--- config.mk ---
export PLATFORM = ihp-sg13g2
export DESIGN_NAME = cm0_wic_ctl
export DESIGN_NICKNAME = d
export VERILOG_FILES = /design/src/rtl/cm0_wic_ctl.sv
export SDC_FILE = /design/constraint.sdc
export NUM_CORES = 1
export LEC_CHECK = 0
export BUFFER_PORTS_ARGS = -buffer_cell sg13g2_buf_2
export CORE_ASPECT_RATIO = 1.75
export CORE_MARGIN = 24
export CORE_UTILIZATION = 40
export CTS_BUF_LIST = sg13g2_buf_8 sg13g2_buf_16
export DETAILED_ROUTE_END_ITERATION = 16
export GPL_ROUTABILITY_DRIVEN = 0
export PLACE_DENSITY = 0.72
export SKIP_LAST_GASP = 1
export SLEW_MARGIN = 15
export SYNTH_ARGS = -nofsm -noshare
export SYNTH_HDL_FRONTEND = slang
export SYNTH_SLANG_ARGS = --single-unit
--- constraint.sdc ---
create_clock -name hclk -period 1.1 [get_ports hclk]
set_clock_uncertainty 0.05 [all_clocks]
set_input_delay 0.22 -clock hclk [delete_from_list [all_inputs] [get_ports hclk]]
set_output_delay 0.22 -clock hclk [all_outputs]
set_load 0.02 [all_outputs]
--- src/rtl/cm0_wic_ctl.sv ---
// -----------------------------------------------------------------------------
// cm0_wic_ctl -- Wake-up Interrupt Controller control block.
//
// The NVIC hands a sensitivity mask to this block before the core is
// power-gated. While armed, masked wake lines are latched into sticky pending
// bits, and the first masked event raises a wake request to the power
// controller.
//
// Parameters
//   WICLINES  number of wake lines (3..64): bit0 NMI, bit1 RXEV, bits 2+ IRQs
//   SYNC_IN   1: wic_int_i passes through one register stage before use
//             0: wic_int_i is sampled directly
//
// Ports
//   hclk            sole clock, rising edge
//   hreset_n        synchronous active-low reset
//   wic_ds_req_n_i  WIC mode request from power controller (active-low)
//   wic_ds_ack_n_o  WIC mode acknowledge (active-low)
//   wic_load_i      pulse: upload sensitivity mask from wic_mask_i
//   wic_clear_i     pulse: clear mask and pending state
//   wic_mask_i      sensitivity mask, sampled only on a load
//   wic_int_i       raw wake lines, level-high
//   wic_pend_o      latched pending wake sources
//   wic_en_o        high while armed (ARMED or WAKE)
//   wakeup_o        wake request to the power controller (WAKE only)
//   dbg_state_o     current FSM state, for observation only
//
// Handshake: wic_ds_req_n_i low asks for WIC mode; wic_ds_ack_n_o follows it
// one edge later (low in ENABLED/ARMED/WAKE, high in DISABLED). Releasing the
// request wins over every other event in the same cycle.
// -----------------------------------------------------------------------------
module cm0_wic_ctl #(
    parameter int WICLINES = 34,
    parameter bit SYNC_IN  = 1'b0
) (
    input  logic                hclk,
    input  logic                hreset_n,
    input  logic                wic_ds_req_n_i,
    output logic                wic_ds_ack_n_o,
    input  logic                wic_load_i,
    input  logic                wic_clear_i,
    input  logic [WICLINES-1:0] wic_mask_i,
    input  logic [WICLINES-1:0] wic_int_i,
    output logic [WICLINES-1:0] wic_pend_o,
    output logic                wic_en_o,
    output logic                wakeup_o,
    output logic [1:0]          dbg_state_o
);

    typedef enum logic [1:0] {
        ST_DISABLED = 2'd0,
        ST_ENABLED  = 2'd1,
        ST_ARMED    = 2'd2,
        ST_WAKE     = 2'd3
    } state_t;

    state_t              state, state_nxt;
    logic [WICLINES-1:0] mask, mask_nxt;
    logic [WICLINES-1:0] pend, pend_nxt;
    logic [WICLINES-1:0] int_s;
    logic [WICLINES-1:0] hit;

    // Optional input staging: adds one cycle of wake latency.
    generate
        if (SYNC_IN) begin : g_sync
            logic [WICLINES-1:0] int_q;
            always_ff @(posedge hclk) begin
                if (!hreset_n) begin
                    int_q <= '0;
                end else begin
                    int_q <= wic_int_i;
                end
            end
            assign int_s = int_q;
        end else begin : g_direct
            assign int_s = wic_int_i;
        end
    endgenerate

    assign hit = int_s & mask;

    // Next-state logic. Within a cycle: request release > clear > load > capture.
    always_comb begin
        state_nxt = state;
        mask_nxt  = mask;
        pend_nxt  = pend;
        unique case (state)
            ST_DISABLED: begin
                if (!wic_ds_req_n_i) begin
                    state_nxt = ST_ENABLED;
                end
            end
            ST_ENABLED: begin
                if (wic_ds_req_n_i) begin
                    state_nxt = ST_DISABLED;
                end else if (wic_clear_i) begin
                    // Clear is a no-op here, but it still blocks a
                    // simultaneous load.
                    state_nxt = ST_ENABLED;
                end else if (wic_load_i) begin
                    state_nxt = ST_ARMED;
                    mask_nxt  = wic_mask_i;
                    pend_nxt  = '0;
                end
            end
            ST_ARMED, ST_WAKE: begin
                if (wic_ds_req_n_i) begin
                    state_nxt = ST_DISABLED;
                    mask_nxt  = '0;
                    pend_nxt  = '0;
                end else if (wic_clear_i) begin
                    state_nxt = ST_ENABLED;
                    mask_nxt  = '0;
                    pend_nxt  = '0;
                end else begin
                    // Loads are ignored once armed; only capture proceeds.
                    pend_nxt = pend | hit;
                    if (|hit) begin
                        state_nxt = ST_WAKE;
                    end
                end
            end
            default: begin
                state_nxt = ST_DISABLED;
                mask_nxt  = '0;
                pend_nxt  = '0;
            end
        endcase
    end

    // State, mask, pend and the registered status outputs. The outputs are
    // decoded from the next state so they line up with the state register.
    always_ff @(posedge hclk) begin
        if (!hreset_n) begin
            state          <= ST_DISABLED;
            mask           <= '0;
            pend           <= '0;
            wic_ds_ack_n_o <= 1'b1;
            wic_en_o       <= 1'b0;
            wakeup_o       <= 1'b0;
        end else begin
            state          <= state_nxt;
            mask           <= mask_nxt;
            pend           <= pend_nxt;
            wic_ds_ack_n_o <= (state_nxt == ST_DISABLED);
            wic_en_o       <= (state_nxt == ST_ARMED) || (state_nxt == ST_WAKE);
            wakeup_o       <= (state_nxt == ST_WAKE);
        end
    end

    assign wic_pend_o  = pend;
    assign dbg_state_o = state;

endmodule

# After elaboration in Yosys (flattened, before gate mapping)
# Index checks and enable logic that the tools add are counted.
[totals]
out_inout_bits = 39
register_bits = 73
input_bits = 73
[op_classes]
reduce_logical = 8
mux = 20
bitwise_logic = 2
n_eq_ne = 9
[op_table]
columns = ["op", "count"]
rows = [
  ["34-bit two-way mux", 10],
  ["34-bit case mux with 2 select lines", 2],
  ["34-bit AND", 1],
  ["34-bit bitwise OR", 1],
  ["34-bit OR reduction", 1],
  ["2-bit two-way mux", 7],
  ["2-bit == test (second input constant)", 4],
  ["2-bit != test (second input constant)", 3],
  ["2-bit case mux with 3 select lines", 1],
  ["5-bit AND reduction", 1],
  ["2-bit zero test", 2],
  ["4-bit AND reduction", 1],
  ["3-bit != test (second input constant)", 1],
  ["2-bit by 1-bit == test with 1-bit output (second input constant)", 1],
  ["2-bit nonzero test", 1],
  ["2-bit OR reduction", 1],
  ["1-bit logical OR", 1],
]

# Depth between registers and ports, before layout
[depth]
depth_word = 8
ltp_mapped = 8

# Least setup slack after synthesis
# OpenSTA, ideal clock, no wires.
[synth_timing]
path_kind = "register to register"
start = "register state[1], in the netlist dbg_state_o[1]"
end = "register mask[0]"
path_stages_with_launch = 6
required_time_ps = 922
synth_period_minus_slack_ps = 1076
setup_time_ps = 128
t_arrival_ps = 898
path_slack_ps = 24
cell_sequence = "dfrbpq_1 nand3b_1 nor3_2 buf_8 nand2_1 o21ai_1"
[synth_via]
elab_chain_len = 4
[synth_rtl]
columns = ["item", "line_no", "rtl"]
rows = [
  ["start: declaration", "57", "state_t state, state_nxt;"],
  ["start signal: assignment", "142", "state <= state_nxt;"],
  ["2-bit == test", "87", "unique case (state)"],
  ["2-bit OR reduction", "87", ""],
  ["3-bit != test (no source line) or 2-bit nonzero test (tied branches)", "-", ""],
  ["5-bit AND reduction (no source line)", "-", ""],
  ["end signal: assignment", "143", "mask <= mask_nxt;"],
  ["end: declaration", "58", "logic [WICLINES-1:0] mask, mask_nxt;"],
]
# Parallel ways exist; a longest one is shown, timed or not.
# A chain may end at the register's enable or synchronous reset.

# Worst setup path in the final report
[layout_timing]
start = "register state[0], in the netlist dbg_state_o[0]"
end = "register mask[4]"
# The elaborated chain is that of the path after synthesis.

==> flow_metrics.py <==
metrics = {
    "outcome": {
        "outcome": "finished with violations",
        "violations": "fanout limit",
    },
    "synth": {
        "synth_ff_type": "dfrbpq_1",
        "synth_top_cell_area_share_pct": 58.4,
        "synth_seq_cells": 72,
        "syn_avg_cell_area_sq_um": 17.7,
        "yosysMostFrequentCell": "dfrbpq_1",
        "ys_types": 24,
        "synth.cell_area_sq_um": 6040,
        "ys_seq_area_share_pct": 58.4,
        "yosysWarnings": 1,
        "synth_area_leaders": "dfrbpq_1 (58%), a21oi_2 (7.2%), inv_1 (6.4%)",
        "netlist_instances": 342,
        "yosys.area.top_type": "dfrbpq_1",
        "synth_common_cells": "dfrbpq_1 (72), inv_1 (71), nand2_1 (38)",
    },
    "detailed_routing": {
        "wl_per_cell_um": 23.2,
        "routed_via_density": 4.86,
        "drt_pass1_iterations": 6,
        "drt-initial-drc-count": 135,
        "totalWireLength_um": 13600,
        "ant_nets": 0,
        "vias": 2844,
        "drc": 0,
    },
    "timing": {
        "fin_crit_sh_pct": 96.5,
        "worst_slew_margin_rel_pct": 92.9,
        "worstMarginPinSlew_ps": 179,
        "rsz0062_at_grt": "yes",
        "hold_violations": 0,
        "fin_ws_ps": 38.2,
        "tns_ps": 0,
        "fanout_violations": 1,
        "fmax_mhz": 942,
        "slew_viol_final": 0,
        "finalCriticalPeriod_ps": 1060,
        "finalSetupViolCount": 0,
    },
    "global_route": {
        "antenna_found_initial": 0,
        "grt_pass1_vias": 2969,
        "grt_max_degree": 17,
        "gr-total-overflow": 0,
        "grt_usage_pct": 6.47,
        "grt_pass1_wl_um": 20100,
    },
    "floorplan": {
        "row_count": 42,
        "ios": 112,
        "chipHeight_um": 211,
        "die_x_um": 141,
        "start_util_pct": 41.0,
        "nWellTaps": 0,
        "fp.coreArea_sq_um": 14700,
        "die-area_sq_um": 29700,
    },
    "cells_and_area": {
        "final_cell_area_sq_um": 8670,
        "fin_cells": 585,
        "area_delta_synth_final_pct": 43.7,
        "nets": 652,
        "num_antenna_cells": 0,
        "final_layout_size_suffix_gt1_share_pct": 31.8,
    },
    "power_and_ir_drop": {
        "powerDensity_nw_per_um2": 798,
        "ir_drop_uv": 9270,
        "p_leak_nw": 432,
    },
    "worst_setup_path": {
        "worst_setup_path_end_kind": "flop",
        "path_cells": "and2_1, a21oi_1, o21ai_1, buf_4, buf_2, o21ai_1",
        "critPathArrivalTime_ps": 1180,
        "cp_max_fo": 8,
        "crit_type": "reg2reg",
        "critPathLaunchType": "flop",
        "required_ps": 1220,
        "crit_buf_inv": 2,
        "cp_slowest_stage_delay_ps": 200,
        "cpMostUsedCell": "o21ai_1",
        "critPathTopFamily": "compound AO/OA/AOI/OAI gates",
        "cp_slowest_cell": "dfrbpq_2",
    },
    "placed_design": {
        "placed_cells": 555,
        "port_buffers": 111,
        "dp_hpwl_um": 11200,
        "pre_cts_ws_ps": -106,
        "postPlaceCellArea_sq_um": 7780,
    },
    "clock_tree": {
        "numCtsBuffers": 17,
        "insertion_delay_ps": 290,
        "path_clk_slew_ps": 30,
        "cts_tree": "built",
        "clockBufferDepth": 2,
        "cts.sink_count": 72,
        "cts_root_buf": "buf_8",
        "h-tree-depth": 4,
        "cts_hold_buffers": 0,
    },
    "worst_hold_path": {
        "hp-class": "in2reg",
    },
    "job": {
        "drv_cap": 0,
    },
}
stage by stage:
step,hold WS (ps),utilization [%],total power [mW]
finish,37.8,59.0,6.92
global route,11.2,59.0,7.12
CTS,21.4,58.3,6.96
detailed placement,231,52.9,3.85
global placement,229,52.9,3.85
floorplan,235,-,3.72
area by class of cell:
cell class              count  area (sq um)
fillers                   818          6030
flip-flops and latches     72          3530
multi-input cells         182          1800
repair buffers            163          1640
clock buffers              17           749
tie cells                  72           523
inverters                  71           386
clock inverters             8          43.5
registers in the layout, indices dropped and copies added (netlist names):
register / flops
wic_ds_ack_n_o: 1
wakeup_o: 1
dbg_state_o: 2
wic_pend_o: 34
mask: 34
worst paths after layout:
path	depth (start not counted)	start	slack, ps	end
setup / recovery	6	dbg_state_o[0]$_SDFF_PN0_	40	mask[4]$_SDFFE_PN0P_
hold / removal	3	wic_mask_i[22]	40	mask[22]$_SDFFE_PN0P_
setup reg to reg	6	dbg_state_o[0]$_SDFF_PN0_	40	mask[4]$_SDFFE_PN0P_
hold reg to reg	2	wic_pend_o[2]$_SDFFE_PN0P_	240	wic_pend_o[2]$_SDFFE_PN0P_
power breakdown:
group / switching (mW) / total, mW / internal, mW
sequential: 0.00871 / 3.58 / 3.57
combinational: 0.138 / 0.270 / 0.132
clock: 0.883 / 3.08 / 2.19
logic make-up (layout without fill, tap and decap cells):
logic type / after synthesis / after routing / share of synthesized area (%)
compound gates: 91 / 91 / 16.9
simple gates: 91 / 91 / 12.8
buf+inv: 87 / 259 / 11.8
flops: 72 / 72 / 58.4
other cells: 1 / 72 / 0.120
worst reg2reg max path, stage delays in order, from the launching register on:
cell and delay [ps]:
dfrbpq_2 200, and2_1 100, a21oi_1 60, o21ai_1 180
buf_4 180, buf_2 100, o21ai_1 60
what timing repair did:
item | 4_1_cts | 5_1_grt
setup endpoints to repair | 4 | 57
pin swaps | 1 | 4
cloned | 0 | 0
setup buffers | 0 | 6
resized for setup | 1 | 12
placed cells by master (no fill, tap or decap), drive strengths merged:
master	synthesis	layout
a21oi	37	37
a22oi	17	17
and2	2	2
buf	16	180
dfrbpq	72	72
inv	71	79
nand2	38	38
nand3	35	35
nand3b	1	1
nand4	4	4
nor2	5	5
nor2b	1	1
nor3	3	3
nor4	1	1
o21ai	37	37
or2	1	1
tiehi	1	72
layer usage:
metal	GRT usage [%]	wire [um]
Metal2	17.7	8110
Metal4	0	118
Metal3	9.04	5360
Metal5	0	0
Power figures use the tool's default switching activity.
